`src/rtl/fetch_sequencer.sv`:
```
// Instruction fetch sequencer: walks the reset vector, fetches opcodes and operands
// over a 1-cycle-latency memory and steers the program counter (HOLD/INC/ABS).
package fetch_sequencer_pkg;
  typedef logic [15:0] addr_t;
  typedef enum logic [1:0] {
    PS_HOLD = 2'b00,
    PS_INC  = 2'b01,
    PS_ABS  = 2'b10
  } ps_t;
endpackage

module fetch_sequencer
  import fetch_sequencer_pkg::*;
#(
  parameter addr_t RST_VEC = 16'hFFFC
) (
  input  logic        clk,
  input  logic        rst,
  input  logic        rdy,
  input  addr_t       pc,
  output ps_t         ps,
  output addr_t       pc_load,
  output logic [15:0] mem_addr,
  output logic        mem_rd,
  input  logic [7:0]  mem_data,
  output logic [7:0]  ir,
  output logic [7:0]  op_lo,
  output logic [7:0]  op_hi,
  output logic        instr_valid,
  output logic        illegal
);

  localparam logic [7:0] OP_NOP     = 8'hEA;
  localparam logic [7:0] OP_LDA_IMM = 8'hA9;
  localparam logic [7:0] OP_LDA_ABS = 8'hAD;
  localparam logic [7:0] OP_JMP     = 8'h4C;

  typedef enum logic [2:0] {
    S_RV_LO  = 3'd0,
    S_RV_HI  = 3'd1,
    S_RV_LD  = 3'd2,
    S_FETCH  = 3'd3,
    S_DECODE = 3'd4,
    S_OPER1  = 3'd5,
    S_OPER2  = 3'd6
  } state_t;

  state_t     state_q, state_d;
  logic [7:0] ir_q, ir_d;
  logic [7:0] op_lo_q, op_lo_d;
  logic [7:0] op_hi_q, op_hi_d;
  logic [7:0] vec_lo_q, vec_lo_d;

  always_ff @(posedge clk) begin
    if (!rst) begin
      state_q  <= S_RV_LO;
      ir_q     <= '0;
      op_lo_q  <= '0;
      op_hi_q  <= '0;
      vec_lo_q <= '0;
    end else begin
      state_q  <= state_d;
      ir_q     <= ir_d;
      op_lo_q  <= op_lo_d;
      op_hi_q  <= op_hi_d;
      vec_lo_q <= vec_lo_d;
    end
  end

  // Outputs are forced idle while rst is low, regardless of the state register.
  always_comb begin
    state_d     = state_q;
    ir_d        = ir_q;
    op_lo_d     = op_lo_q;
    op_hi_d     = op_hi_q;
    vec_lo_d    = vec_lo_q;
    ps          = PS_HOLD;
    pc_load     = '0;
    mem_addr    = '0;
    mem_rd      = 1'b0;
    instr_valid = 1'b0;
    illegal     = 1'b0;
    if (rst) begin
      case (state_q)
        S_RV_LO: begin
          mem_addr = RST_VEC;
          mem_rd   = 1'b1;
          state_d  = S_RV_HI;
        end
        S_RV_HI: begin
          mem_addr = RST_VEC + 16'd1;
          mem_rd   = 1'b1;
          vec_lo_d = mem_data;
          state_d  = S_RV_LD;
        end
        S_RV_LD: begin
          pc_load = {mem_data, vec_lo_q};
          ps      = PS_ABS;
          state_d = S_FETCH;
        end
        S_FETCH: begin
          if (rdy) begin
            mem_addr = pc;
            mem_rd   = 1'b1;
            ps       = PS_INC;
            state_d  = S_DECODE;
          end
        end
        S_DECODE: begin
          ir_d = mem_data;
          case (mem_data)
            OP_LDA_IMM, OP_LDA_ABS, OP_JMP: begin
              mem_addr = pc;
              mem_rd   = 1'b1;
              ps       = PS_INC;
              state_d  = S_OPER1;
            end
            default: begin
              op_lo_d     = '0;
              op_hi_d     = '0;
              instr_valid = 1'b1;
              illegal     = (mem_data != OP_NOP);
              state_d     = S_FETCH;
            end
          endcase
        end
        S_OPER1: begin
          op_lo_d = mem_data;
          if (ir_q == OP_LDA_ABS || ir_q == OP_JMP) begin
            mem_addr = pc;
            mem_rd   = 1'b1;
            ps       = PS_INC;
            state_d  = S_OPER2;
          end else begin
            op_hi_d     = '0;
            instr_valid = 1'b1;
            state_d     = S_FETCH;
          end
        end
        S_OPER2: begin
          op_hi_d     = mem_data;
          instr_valid = 1'b1;
          state_d     = S_FETCH;
          if (ir_q == OP_JMP) begin
            ps      = PS_ABS;
            pc_load = {mem_data, op_lo_q};
          end
        end
        default: state_d = S_RV_LO;
      endcase
    end
  end

  assign ir    = ir_q;
  assign op_lo = op_lo_q;
  assign op_hi = op_hi_q;

  a_ps_legal: assert property (@(posedge clk) ps inside {PS_HOLD, PS_INC, PS_ABS});

endmodule

```
`config.mk`:
```
export PLATFORM = ihp-sg13g2
export DESIGN_NAME = fetch_sequencer
export DESIGN_NICKNAME = d
export VERILOG_FILES = /design/src/rtl/fetch_sequencer.sv
export SDC_FILE = /design/constraint.sdc
export NUM_CORES = 1
export LEC_CHECK = 0
export BUFFER_PORTS_ARGS = -buffer_cell sg13g2_buf_4
export CORE_MARGIN = 22
export CORE_UTILIZATION = 46
export CTS_BUF_LIST = sg13g2_buf_8 sg13g2_buf_16
export CTS_CLUSTER_DIAMETER = 50
export DETAILED_ROUTE_END_ITERATION = 8
export GPL_TIMING_DRIVEN = 0
export PLACE_DENSITY_LB_ADDON = 0.05
export SLEW_MARGIN = 20
export SYNTH_ARGS = -nofsm -noshare
export SYNTH_HDL_FRONTEND = slang
export SYNTH_SLANG_ARGS = --single-unit
```
`constraint.sdc`:
```
create_clock -name clk -period 1.1 [get_ports clk]
set_input_delay 0.11 -clock clk [delete_from_list [all_inputs] [get_ports clk]]
set_output_delay 0.11 -clock clk [all_outputs]
set_load 0.02 [all_outputs]
```
`ihp-sg13g2_excerpts/config.mk`:
```
# Some lines of ihp-sg13g2/config.mk
# The design's config.mk overrides what is set with ?=.
export DONT_USE_CELLS += \
sg13g2_lgcp_1 \
sg13g2_sighold \
sg13g2_slgcp_1 \
sg13g2_dfrbp_2
export IO_PLACER_V ?= Metal2
export IO_PLACER_H ?= Metal3
export MIN_ROUTING_LAYER    ?= Metal2
export MAX_ROUTING_LAYER    ?= Metal5
```
`ihp-sg13g2_excerpts/tech.lef`:
```
# Some lines of ihp-sg13g2/lef/sg13g2_tech.lef
LAYER Metal2
  TYPE ROUTING ;
  DIRECTION VERTICAL ;
  PITCH 0.48 ;
  WIDTH 0.20 ;
END Metal2
LAYER Metal3
  TYPE ROUTING ;
  DIRECTION HORIZONTAL ;
  PITCH 0.42 ;
  WIDTH 0.20 ;
END Metal3
LAYER Metal4
  TYPE ROUTING ;
  DIRECTION VERTICAL ;
  PITCH 0.48 ;
  WIDTH 0.20 ;
END Metal4
LAYER Metal5
  TYPE ROUTING ;
  DIRECTION HORIZONTAL ;
  PITCH 0.42 ;
  WIDTH 0.20 ;
END Metal5
# Some lines of ihp-sg13g2/lef/sg13g2_stdcell.lef
SITE CoreSite
  CLASS CORE ;
  SIZE 0.48 BY 3.78 ;
END CoreSite
```
`ihp-sg13g2_excerpts/setRC.tcl`:
```
# Some lines of ihp-sg13g2/setRC.tcl
# kohm/um and pF/um, for estimates until the routed wires are extracted.
set_layer_rc -layer Metal2 -resistance 2.53519E-03 -capacitance 1.69121E-04
set_layer_rc -layer Metal3 -resistance 1.54329E-03 -capacitance 1.82832E-04
set_layer_rc -layer Metal4 -resistance 6.31424E-04 -capacitance 1.66454E-04
set_layer_rc -layer Metal5 -resistance 6.84051E-04 -capacitance 8.57431E-05
set_wire_rc -signal -resistance 2.07259E-03 -capacitance 1.73072E-04
set_wire_rc -clock -resistance 2.48603E-03 -capacitance 1.44812E-04
```
`ihp-sg13g2_excerpts/cells.lib`:
```
/* Parts of the Liberty data used for synthesis and timing (excerpt, values as in the source).
   Cells: for some kinds of gate, the type with the most instances after synthesis (run 1). It also
   covers part of the worst setup path after synthesis (run 1). Some of that path's arcs have their
   delay table, in full. Further tables are examples, with their first few index points only.
   Everything else is left out. */
/* ihp-sg13g2/lib/sg13g2_stdcell_typ_1p20V_25C.lib */
library (sg13g2_stdcell_typ_1p20V_25C) {
  delay_model : table_lookup;
  capacitive_load_unit (1,pf);
  leakage_power_unit : "1pW";
  time_unit : "1ns";
  voltage_unit : "1V";
  nom_temperature : 25;
  nom_voltage : 1.2;
  operating_conditions (sg13g2_stdcell_typ_1p20V_25C) {
    process : 1;
    temperature : 25;
    voltage : 1.2;
  }
  power_lut_template (POWER_7x7ds1) {
    variable_1 : input_transition_time;
    variable_2 : total_output_net_capacitance;
  }
  lu_table_template (TIMING_DELAY_7x7ds1) {
    variable_1 : input_net_transition;
    variable_2 : total_output_net_capacitance;
  }
  power_lut_template (passive_POWER_7x1ds1) {
    variable_1 : input_transition_time;
  }
  cell (sg13g2_a21oi_1) {
    area : 9.072;
    cell_leakage_power : 114.477;
    pin (Y) {
      direction : "output";
      function : "!((A1*A2)+B1)";
    }
    pin (A1) {
      direction : "input";
      capacitance : 0.00301392;
    }
    pin (A2) {
      direction : "input";
      capacitance : 0.00304949;
    }
    pin (B1) {
      direction : "input";
      capacitance : 0.00287829;
    }
  }
  cell (sg13g2_buf_8) {
    area : 23.5872;
    pin (X) {
      direction : "output";
      function : "A";
      timing () {
        related_pin : "A";
        timing_sense : positive_unate;
        timing_type : combinational;
        cell_fall (TIMING_DELAY_7x7ds1) {
          index_1 ("0.0186, 0.0966, 0.174, 0.3294, 0.6408, 1.263, 2.5074");
          index_2 ("0.001, 0.1872, 0.312, 0.5184, 0.864, 1.44, 2.4");
          values ( \
            "0.0630408, 0.128584, 0.164302, 0.222447, 0.319423, 0.480942, 0.749679", \
            "0.100198, 0.166951, 0.202729, 0.260967, 0.357986, 0.519298, 0.787991", \
            "0.124937, 0.193854, 0.229647, 0.287936, 0.384826, 0.546217, 0.814808", \
            "0.160674, 0.234479, 0.270332, 0.328381, 0.425315, 0.58644, 0.855168", \
            "0.209615, 0.292884, 0.329405, 0.386781, 0.483137, 0.643491, 0.912004", \
            "0.270826, 0.368124, 0.405768, 0.465241, 0.5607, 0.720198, 0.98756", \
            "0.347584, 0.465706, 0.509064, 0.569767, 0.666411, 0.82741, 1.09411" \
          );
        }
      }
    }
    pin (A) {
      direction : "input";
      capacitance : 0.00856578;
    }
  }
  cell (sg13g2_dfrbpq_1) {
    area : 48.9888;
    cell_leakage_power : 510.516;
    pin (Q) {
      direction : "output";
      function : "IQ";
    }
    pin (CLK) {
      direction : "input";
      capacitance : 0.00276968;
      internal_power () {
        rise_power (passive_POWER_7x1ds1) {
          index_1 ("0.0186, 0.0966, 0.174");
          values ( \
            "0.0110468, 0.0106605, 0.0106869" \
          );
        }
      }
    }
    pin (D) {
      direction : "input";
      capacitance : 0.00141962;
    }
    pin (RESET_B) {
      direction : "input";
      capacitance : 0.00508666;
    }
    ff (IQ,IQN) {
      clear : "RESET_B'";
      clocked_on : "CLK";
      next_state : "D";
    }
  }
  cell (sg13g2_nand2_1) {
    area : 7.2576;
    cell_leakage_power : 81.2456;
    pin (Y) {
      direction : "output";
      function : "!(A*B)";
      internal_power () {
        related_pin : "B";
        rise_power (POWER_7x7ds1) {
          index_1 ("0.0186, 0.0966, 0.174");
          index_2 ("0.001, 0.0234");
          values ( \
            "0.00191815, 0.00206323", \
            "0.00176814, 0.00192937", \
            "0.00188254, 0.00186873" \
          );
        }
      }
    }
    pin (A) {
      direction : "input";
      capacitance : 0.00288593;
    }
    pin (B) {
      direction : "input";
      capacitance : 0.00297812;
    }
  }
  cell (sg13g2_nor2b_1) {
    area : 9.072;
    pin (Y) {
      direction : "output";
      function : "!(A+!B_N)";
      timing () {
        related_pin : "B_N";
        timing_sense : positive_unate;
        timing_type : combinational;
        cell_rise (TIMING_DELAY_7x7ds1) {
          index_1 ("0.0186, 0.0966, 0.174, 0.3294, 0.6408, 1.263, 2.5074");
          index_2 ("0.001, 0.0234, 0.039, 0.0648, 0.108, 0.18, 0.3");
          values ( \
            "0.0718906, 0.203199, 0.292994, 0.441362, 0.689935, 1.10338, 1.79305", \
            "0.105429, 0.236985, 0.327056, 0.475574, 0.724119, 1.13847, 1.82787", \
            "0.126989, 0.258726, 0.348764, 0.49739, 0.746092, 1.15988, 1.85035", \
            "0.15766, 0.290193, 0.380441, 0.529099, 0.777586, 1.19165, 1.88131", \
            "0.199678, 0.335331, 0.425212, 0.574097, 0.822785, 1.23694, 1.92687", \
            "0.257633, 0.399417, 0.489182, 0.638048, 0.887326, 1.3009, 1.99071", \
            "0.33249, 0.488753, 0.578974, 0.728364, 0.977157, 1.39116, 2.08124" \
          );
        }
      }
    }
    pin (A) {
      direction : "input";
      capacitance : 0.00292348;
    }
    pin (B_N) {
      direction : "input";
      capacitance : 0.00226593;
    }
  }
  cell (sg13g2_o21ai_1) {
    area : 9.072;
    cell_leakage_power : 126.64;
    pin (Y) {
      direction : "output";
      function : "!((A1+A2)*B1)";
    }
    pin (A1) {
      direction : "input";
      capacitance : 0.00337155;
    }
    pin (A2) {
      direction : "input";
      capacitance : 0.0033406;
    }
    pin (B1) {
      direction : "input";
      capacitance : 0.00320963;
    }
  }
}
```
-- The excerpt's cells in the synthesized netlist (run 1)
- cells by type (library cell ; count ; total area (µm²)):
    nand2_1 ; 58 ; 420.9
    o21ai_1 ; 43 ; 390.1
    dfrbpq_1 ; 35 ; 1714.6
    a21oi_1 ; 26 ; 235.9
    nor2b_1 ; 6 ; 54.4
    buf_8 ; 1 ; 23.6
    types not in the excerpt (20) ; 99 ; 886.9
    total ; 268 ; 3726.4

-- Cell delays on the worst setup path before layout (run 1)
Ideal clock, no wire load.
- kind: reg2out
- clock arrival at the launching flip-flop: 0.0000 ns
- arc by arc (library cell ; arc ; edges ; input slew (ns) ; load (pF) ; arc delay (ns)):
    dfrbpq_1 ; CLK->Q ; rise->rise ; 0.0000 ; 0.0256 ; 0.2186
    nor2b_1 ; B_N->Y ; rise->rise ; 0.1119 ; 0.0088 ; 0.1557
    nand4_1 ; C->Y ; rise->fall ; 0.1006 ; 0.0032 ; 0.1233
    o21ai_1 ; A2->Y ; fall->rise ; 0.0883 ; 0.0089 ; 0.1423
    a21oi_2 ; B1->Y ; rise->fall ; 0.1299 ; 0.0346 ; 0.1107
    buf_8 ; A->X ; fall->fall ; 0.1228 ; 0.0339 ; 0.1205
    o21ai_1 ; A1->Y ; fall->rise ; 0.0318 ; 0.0200 ; 0.2052
- data arrival time: 1.0763 ns
- data required time: 0.9900 ns
- path slack: -0.0863 ns

==> impl_metrics.env, run 1 <==
export IMPL_status="finished with violations"
export IMPL_failed_checks="setup timing"
export IMPL_drc=0
export IMPL_hold_path_class="in -> reg"
export IMPL_portBuffers=87
export IMPL_grt_usage=0.08970
export IMPL_power_density_nw_per_um2=520.3
export IMPL_start_util=0.4776
export IMPL_arrival_ns=1.37
export IMPL_hold_violations=0
export IMPL_fillers=321
export IMPL_crit_fanout=3
export IMPL_yosys_top_cells_area="dfrbpq_1, nand2_1, o21ai_1"
export IMPL_coreArea_um2=7804
export IMPL_gp_congestion=0.5294
export IMPL_worst_slack_ns=-0.3795
export IMPL_wl_per_cell_um=26.82
export IMPL_ff_latch_area_um2=1731
export IMPL_cap_violations=0
export IMPL_dp_cells=408
export IMPL_area_growth_syn_to_layout_pct=67.87
export IMPL_cts_tree="done"
export IMPL_nets=470
export IMPL_die_w_um=134.0
export IMPL_viasPerCell=5.721
export IMPL_grt_max_degree=9
export IMPL_max_freq_ghz=0.6759
export IMPL_synth_top_cell_by_area="dfrbpq_1"
export IMPL_netlist_area_um2=3727
export IMPL_detail_route_iter0_violations=192
export IMPL_p_leak_nw=159.1
export IMPL_via_count=2563
export IMPL_root_buffer="buf_8"
export IMPL_fin_crit_ns=1.479
export IMPL_rsz0062_at_grt="yes"
export IMPL_synth_seq_area_share=0.4601
export IMPL_ant_nets=0
export IMPL_clk_pin_slew_ns=0.03
export IMPL_start_kind="flip-flop"
export IMPL_clk_insertion_delay_late_ns=0.17
export IMPL_cts_sinks=35
export IMPL_critPathKind="reg -> out"
export IMPL_ctsHoldBuffers=0
export IMPL_synth_distinct_cells=26
export IMPL_layout_cells_non_filler=448
export IMPL_numCtsBuffers=9
export IMPL_preCtsSetupSlack_ns=-0.5228
export IMPL_fin_total_pwr_mw=3.255
export IMPL_avgSynthCellArea_um2=13.91
export IMPL_cp_data_required_time_ns=0.99
export IMPL_setup_violations_final=46
export IMPL_maxSlewHeadroom=0.8618
export IMPL_synth_top_cell_area_share=0.4601
export IMPL_fin_skew_ns=0.005036
export IMPL_multiInputGateArea_um2=1872
export IMPL_overflow=0
export IMPL_grt_pass1_vias=2420
export IMPL_netlist_instances=268
export IMPL_drive_gt1_frac=0.3527
export IMPL_fin_crit_sh=1.345
export IMPL_rows=23
export IMPL_worst_pin_slew_ns=0.3466
export IMPL_worst_setup_path_end_kind="output pin"
export IMPL_dp_final_hpwl_um=8720
export IMPL_holdWs_ns=0.1336
export IMPL_n_antenna_cell=0
export IMPL_synth_seq_cells=35
export IMPL_clk_path_buf_depth=2
export IMPL_grt_pass1_wl_um=17450
export IMPL_detailedRoute_firstPassIterationCount=5
export IMPL_h_tree_depth=3
export IMPL_maxSlewViolCount=0
export IMPL_vdd_drop_max_v=0.004693
export IMPL_ios=88
export IMPL_die_h_um=134.0
export IMPL_die_area_um2=17960
export IMPL_finalWirelength_um=12010
export IMPL_antenna_found_initial=0
export IMPL_drv_fanout=0
export IMPL_yosys_warnings=1
export IMPL_taps=0
synthesized netlist by cell type, drive strengths merged:
library cell,number
nor3,2
and4,1
a22oi,9
a21oi,29
nand2b,3
inv,6
nand4,5
nand3,13
o21ai,43
or2,1
nor2b,7
buf,17
and3,1
and2,14
nand2,58
nor2,21
or3,1
tiehi,1
dfrbpq,35
a221oi,1
state kept, by name (all words and copies together) (netlist names):
signal    flops
op_hi         8
ir            8
state_q       3
op_lo         8
vec_lo_q      8
power breakdown:
group	switching [mW]	total (mW)	internal (mW)
registers	0.0168	1.78	1.76
clock network	0.372	0.991	0.619
logic	0.254	0.482	0.228
layer usage:
metal,vias to the layer above,wire length (um),part of all wire,GRT usage
Metal1,1271,-,-,-
Metal2,1164,6460,0.54,0.2463
Metal3,128,4776,0.40,0.1273
Metal4,0,777,0.065,0.0007989
Metal5,-,0,0,0
critical path, cell delays in order (launching register included):
cell	delay (ns)
dfrbpq_2	0.18
nor2b_2	0.12
nand4_1	0.13
o21ai_1	0.18
a21oi_2	0.09
buf_8	0.11
buf_16	0.07
buf_8	0.07
o21ai_1	0.10
buf_4	0.13
per-stage QoR:
step / utilization / TNS, ns / instance area (um2)
global placement: 0.6738 / -6.198 / 5258
detailed placement: 0.6915 / -16.05 / 5396
global route: 0.8017 / -14.24 / 6256
finish: 0.8017 / -11.00 / 6256
CTS: 0.7849 / -9.447 / 6125
floorplan: - / -0.1618 / 3995
placed cells by master, fill, tap and decap left out, types with 3 or more instances in the layout:
cell type	synthesis	layout
nand2b_1	3	3
nand2_1	58	56
buf_1	15	27
nor2_1	19	16
tiehi	1	35
a21oi_1	26	25
buf_16	0	3
nand4_1	5	5
o21ai_1	43	43
nand3_1	13	13
a21oi_2	3	4
and2_1	14	13
dfrbpq_2	0	9
inv_1	6	12
a22oi_1	9	9
buf_8	1	28
nor2_2	2	5
dfrbpq_1	35	26
buf_2	1	17
buf_4	0	81
nor2b_2	1	5
area by class of cell:
cell class | instances | area share
timing repair buffer | 133 | 0.3138
multi-input combinational | 209 | 0.2993
sequential | 35 | 0.2767
tie | 35 | 0.04060
clock buffer | 9 | 0.03393
buffer | 14 | 0.02349
clock inverter | 7 | 0.006090
inverter | 6 | 0.006090
logic make-up after synthesis:
logic type,Yosys count,share of synthesized area
buf+inv,23,0.04674
compound gates,82,0.2098
simple gates,127,0.2814
other cells,1,0.001948
flops,35,0.4601
what timing repair did:
item | 4_1_cts | 5_1_grt
gates resized for setup | 57 | 24
pin swaps | 19 | 17
endpoints found under the setup margin | 65 | 57
setup buffers | 21 | 9
path summary, 6_finish.rpt:
kind	cells after the start	endpoint	startpoint	slack [ns]
max reg2reg	11	op_hi[1]	ir[2]	-0.22
min reg2reg	2	op_hi[5]	op_hi[5]	0.30
min	3	op_hi[3]	mem_data[3]	0.13
max	9	mem_rd	ir[3]	-0.38
(Power assumes the default switching activity.)
==> run 2, diff against run 1 <==
- CORE_MARGIN: 22 -> 25
- TNS_END_PERCENT: unset -> 10
==> impl_metrics.env, run 2 (synthesis gave the netlist of run 1 again) <==
export IMPL_status="finished with violations"
export IMPL_failed_checks="setup timing"
export IMPL_die_w_um=140.0
export IMPL_ctsHoldBuffers=0
export IMPL_clk_pin_slew_ns=0.03
export IMPL_fin_area_um2=6232
export IMPL_drive_gt1_frac=0.3436
export IMPL_antenna_found_initial=0
export IMPL_dp_cells=408
export IMPL_die_area_um2=19600
export IMPL_tns_ns=-11.60
export IMPL_p_leak_nw=154.5
export IMPL_worst_pin_slew_ns=0.3437
export IMPL_maxSlewViolCount=0
export IMPL_layout_common_cells="buf_4, nand2_1, o21ai_1"
export IMPL_viasPerCell=5.800
export IMPL_route_metal4_wl_um=892
export IMPL_critPathKind="reg -> out"
export IMPL_nets=476
export IMPL_fin_skew_ns=0.003568
export IMPL_layout_cells_non_filler=454
export IMPL_vdd_drop_max_v=0.004937
export IMPL_detailedRoute_firstPassIterationCount=4
export IMPL_max_freq_ghz=0.6548
export IMPL_dr_wl_metal3_um=5157
export IMPL_grt_usage=0.08859
export IMPL_wl_per_cell_um=28.20
export IMPL_portBuffers=87
export IMPL_root_buffer="buf_8"
export IMPL_pwr_share_seq=0.547
export IMPL_fin_crit_ns=1.527
export IMPL_die_h_um=140.0
export IMPL_cts_sinks=35
export IMPL_rows=23
export IMPL_pwr_share_comb=0.147
export IMPL_fin_total_pwr_mw=3.252
export IMPL_overflow=0
export IMPL_fillers=325
export IMPL_switching_share=0.1988
export IMPL_h_tree_depth=3
export IMPL_cp_data_required_time_ns=0.99
export IMPL_ant_nets=0
export IMPL_area_growth_syn_to_layout_pct=67.23
export IMPL_start_util=0.4801
export IMPL_worst_slack_ns=-0.4271
export IMPL_arrival_ns=1.42
export IMPL_preCtsSetupSlack_ns=-0.4758
export IMPL_intPower_mw=2.605
export IMPL_via_count=2633
export IMPL_p_sw_mw=0.6464
export IMPL_dp_final_hpwl_um=9273
export IMPL_clk_insertion_delay_late_ns=0.17
export IMPL_fin_util=0.8029
export IMPL_taps=0
export IMPL_drc=0
export IMPL_fin_crit_sh=1.388
export IMPL_detail_route_iter0_violations=266
export IMPL_placed_cell_area_um2=5392
export IMPL_finalWirelength_um=12800
export IMPL_clkPwrFrac=0.305
export IMPL_worst_setup_path_end_kind="output pin"
export IMPL_gp_congestion=0.5499
export IMPL_grt_max_degree=9
export IMPL_rsz0062_at_grt="yes"
export IMPL_grt_pass1_wl_um=19120
export IMPL_cts_tree="done"
export IMPL_holdWs_ns=0.1345
export IMPL_setup_violations_final=47
export IMPL_start_kind="flip-flop"
export IMPL_hold_violations=0
export IMPL_hold_path_class="in -> reg"
export IMPL_wl_metal2_um=6744
export IMPL_ios=88
export IMPL_clk_path_buf_depth=2
export IMPL_crit_fanout=4
export IMPL_drv_fanout=0
export IMPL_coreArea_um2=7762
export IMPL_maxSlewHeadroom=0.8629
export IMPL_n_antenna_cell=0
export IMPL_grt_pass1_vias=2633
export IMPL_numCtsBuffers=9
export IMPL_cap_violations=0
export IMPL_power_density_nw_per_um2=521.8
export IMPL_final_common_cell="buf_4"
-- run 2: per-layer routing --
layer | global-route usage | part of all wire
Metal2 | 0.2400 | 0.53
Metal3 | 0.1254 | 0.40
Metal4 | 0.003310 | 0.070
Metal5 | 0 | 0.00070
-- run 2: worst paths after layout --
kind	startpoint	to	cells after the start	slack, ns
worst min-delay path	mem_data[2]	op_hi[2]	3	0.13
worst min register to register	vec_lo_q[0]	vec_lo_q[0]	2	0.30
worst max register to register	ir[6]	state_q[0]	15	-0.38
worst max-delay path	ir[6]	mem_addr[3]	10	-0.43
-- run 2: power groups by stage --
stage                     registers [mW]  clock network (mW)  logic [mW]
after floorplan                     1.79                   0       0.182
after global placement              1.79                   0       0.380
after detailed placement            1.79                   0       0.407
after CTS                           1.78                1.01       0.463
after global routing                1.78                1.06       0.514
final                               1.78               0.993       0.479
-- run 2: repair_timing --
item                                    CTS  global route
setup buffers                            38             5
endpoints found under the setup margin   63            64
gates resized for setup                  62            12
pin swaps                                22            15
-- run 2: area by class of cell --
cell class                 instances  area, um2  area share
clock inverter                     7      38.10    0.006114
multi-input combinational        209       1892      0.3036
tie                               35      254.0     0.04076
timing repair buffer             138       1885      0.3025
inverter                           6      36.29    0.005822
buffer                            15      185.1     0.02969
clock buffer                       9      212.3     0.03406
sequential                        35       1729      0.2774
-- run 2: critical path: stages, from the launching register on --
cell and delay, ns:
dfrbpq_2 0.20, nor2b_2 0.12, a22oi_1 0.11, buf_1 0.10, o21ai_1 0.15, a21oi_2 0.08, buf_8 0.10, buf_16 0.07
buf_2 0.07, o21ai_1 0.10, buf_4 0.13
==> run 3, diff against run 2 <==
- CTS_BUF_LIST: sg13g2_buf_8 sg13g2_buf_16 -> sg13g2_buf_16
==> impl_metrics.env, run 3 (synthesis gave the netlist of run 1 again) <==
export IMPL_status="finished with violations"
export IMPL_failed_checks="setup timing"
export IMPL_maxSlewHeadroom=0.8609
export IMPL_fillers=298
export IMPL_wl_per_cell_um=28.26
export IMPL_n_antenna_cell=0
export IMPL_die_w_um=140.0
export IMPL_max_stage_delay_ns=0.20
export IMPL_hp_start="mem_data[2]"
export IMPL_p_sw_mw=0.7465
export IMPL_taps=0
export IMPL_area_growth_syn_to_layout_pct=71.81
export IMPL_dp_cells=408
export IMPL_reg2reg_from="ir[5]"
export IMPL_rows=23
export IMPL_path_depth=10
export IMPL_h_tree_depth=3
export IMPL_hold_path_class="in -> reg"
export IMPL_max_freq_ghz=0.6725
export IMPL_grt_usage=0.08951
export IMPL_viasPerCell=5.897
export IMPL_grt_max_degree=9
export IMPL_cp_startpoint="ir[5]"
export IMPL_wl_metal2_um=6480
export IMPL_coreArea_um2=7762
export IMPL_cts_tree="done"
export IMPL_clk_insertion_delay_late_ns=0.16
export IMPL_layout_cells_non_filler=458
export IMPL_route_metal4_wl_um=1097
export IMPL_critPathKind="reg -> out"
export IMPL_dp_final_hpwl_um=9273
export IMPL_cp_data_required_time_ns=0.99
export IMPL_antenna_found_initial=0
export IMPL_worst_slack_ns=-0.3870
export IMPL_fin_crit_ns=1.487
export IMPL_p_leak_nw=149.8
export IMPL_dr_wl_metal3_um=5333
export IMPL_pwr_share_seq=0.453
export IMPL_intPower_mw=3.188
export IMPL_via_count=2701
export IMPL_worst_setup_path_end_kind="output pin"
export IMPL_clk_pin_slew_ns=0.02
export IMPL_cp_top_family="buffers and inverters"
export IMPL_fin_crit_sh=1.352
export IMPL_clk_path_buf_depth=2
export IMPL_gp_congestion=0.5499
export IMPL_grt_pass1_vias=2655
export IMPL_drv_fanout=0
export IMPL_die_area_um2=19600
export IMPL_layout_common_cells="buf_4, nand2_1, buf_1"
export IMPL_rsz0062_at_grt="yes"
export IMPL_ios=88
export IMPL_final_common_cell="buf_4"
export IMPL_crit_chain="nor2b_1 > a22oi_1 > buf_2 > o21ai_1 > a21oi_2 > buf_8 > buf_16 > buf_2 > o21ai_1 > buf_4"
export IMPL_fin_skew_ns=0.004617
export IMPL_detailedRoute_firstPassIterationCount=4
export IMPL_start_util=0.4801
export IMPL_clkPwrFrac=0.427
export IMPL_finalWirelength_um=12940
export IMPL_worst_pin_slew_ns=0.3489
export IMPL_cts_sinks=35
export IMPL_pwr_share_comb=0.120
export IMPL_switching_share=0.1897
export IMPL_grt_pass1_wl_um=19320
export IMPL_root_buffer="buf_16"
export IMPL_numCtsBuffers=9
export IMPL_detail_route_iter0_violations=277
export IMPL_cap_violations=0
export IMPL_worst_path_buf_inv=5
export IMPL_placed_cell_area_um2=5392
export IMPL_portBuffers=87
export IMPL_crit_fanout=4
export IMPL_tns_ns=-13.90
export IMPL_hold_violations=0
export IMPL_maxSlewViolCount=0
export IMPL_power_density_nw_per_um2=614.4
export IMPL_drive_gt1_frac=0.3537
export IMPL_ant_nets=0
export IMPL_hold_path_depth=3
export IMPL_vdd_drop_max_v=0.006149
export IMPL_r2r_cells=15
export IMPL_arrival_ns=1.38
export IMPL_setup_violations_final=55
export IMPL_nets=480
export IMPL_drc=0
export IMPL_crit_slowest_cell="dfrbpq_2"
export IMPL_overflow=0
export IMPL_die_h_um=140.0
export IMPL_fin_area_um2=6403
export IMPL_start_kind="flip-flop"
run 3: cell types whose count changed in the layout (fill, tap and decap cells not counted), sizes merged:
cell	delta
buf	+4
run 3: worst reg2reg max path, delay by kind of cell (launching register included):
family | cells | stage delay (ns)
buffers and inverters | 10 | 0.69
and+or+nand+nor | 3 | 0.27
DFF | 1 | 0.20
AOI/OAI and AO/OA | 2 | 0.18
run 3: cell type report:
| type | instances | area, um2 | area share |
|---|---|---|---|
| buffer | 15 | 168.7 | 0.02635 |
| timing repair buffer | 142 | 1849 | 0.2887 |
| multi-input combinational | 209 | 1921 | 0.3001 |
| clock inverter | 7 | 38.10 | 0.005951 |
| inverter | 6 | 34.47 | 0.005384 |
| sequential | 35 | 1729 | 0.2700 |
| clock buffer | 9 | 408.2 | 0.06376 |
| tie | 35 | 254.0 | 0.03967 |
run 3: stage by stage:
stage	power, mW	util	hold slack, ns	setup WS (ns)
2_1_floorplan	1.970	-	0.2056	-0.02311
3_3_place_gp	2.169	0.6770	0.2858	-0.2414
3_5_place_dp	2.197	0.6947	0.2932	-0.4758
4_1_cts	3.912	0.8128	0.1348	-0.3313
5_1_grt	4.033	0.8249	0.1428	-0.4733
6_report	3.934	0.8249	0.1456	-0.3870
run 3: metal layers:
| metal | share of wire | up-vias | GRT usage |
|---|---|---|---|
| Metal3 | 0.41 | 160 | 0.1276 |
| Metal5 | 0.0022 | - | 0 |
| Metal2 | 0.50 | 1249 | 0.2402 |
| Metal1 | - | 1290 | - |
| Metal4 | 0.085 | 2 | 0.004492 |
run 3: path summary, 6_finish.rpt:
kind,end,slack [ns]
setup reg to reg,state_q[0],-0.36
hold / removal,op_hi[2],0.15
setup / recovery,mem_addr[3],-0.39
hold reg to reg,op_hi[6],0.30
run 3: power groups by stage:
| stage | Clock (mW) | Combinational [mW] | Sequential, mW |
|---|---|---|---|
| final | 1.68 | 0.471 | 1.78 |
| after global placement | 0 | 0.380 | 1.79 |
| after detailed placement | 0 | 0.407 | 1.79 |
| after CTS | 1.68 | 0.449 | 1.78 |
| after floorplan | 0 | 0.182 | 1.79 |
| after global routing | 1.74 | 0.508 | 1.78 |
run 3: repair_timing:
item                                    4_1_cts  5_1_grt
setup buffers                                33        5
pin swaps                                    20       21
resized for setup                            51       20
gates cloned                                  0        0
hold buffers                                  0        0
hold endpoints to repair                      0        0
endpoints found under the setup margin       63       71
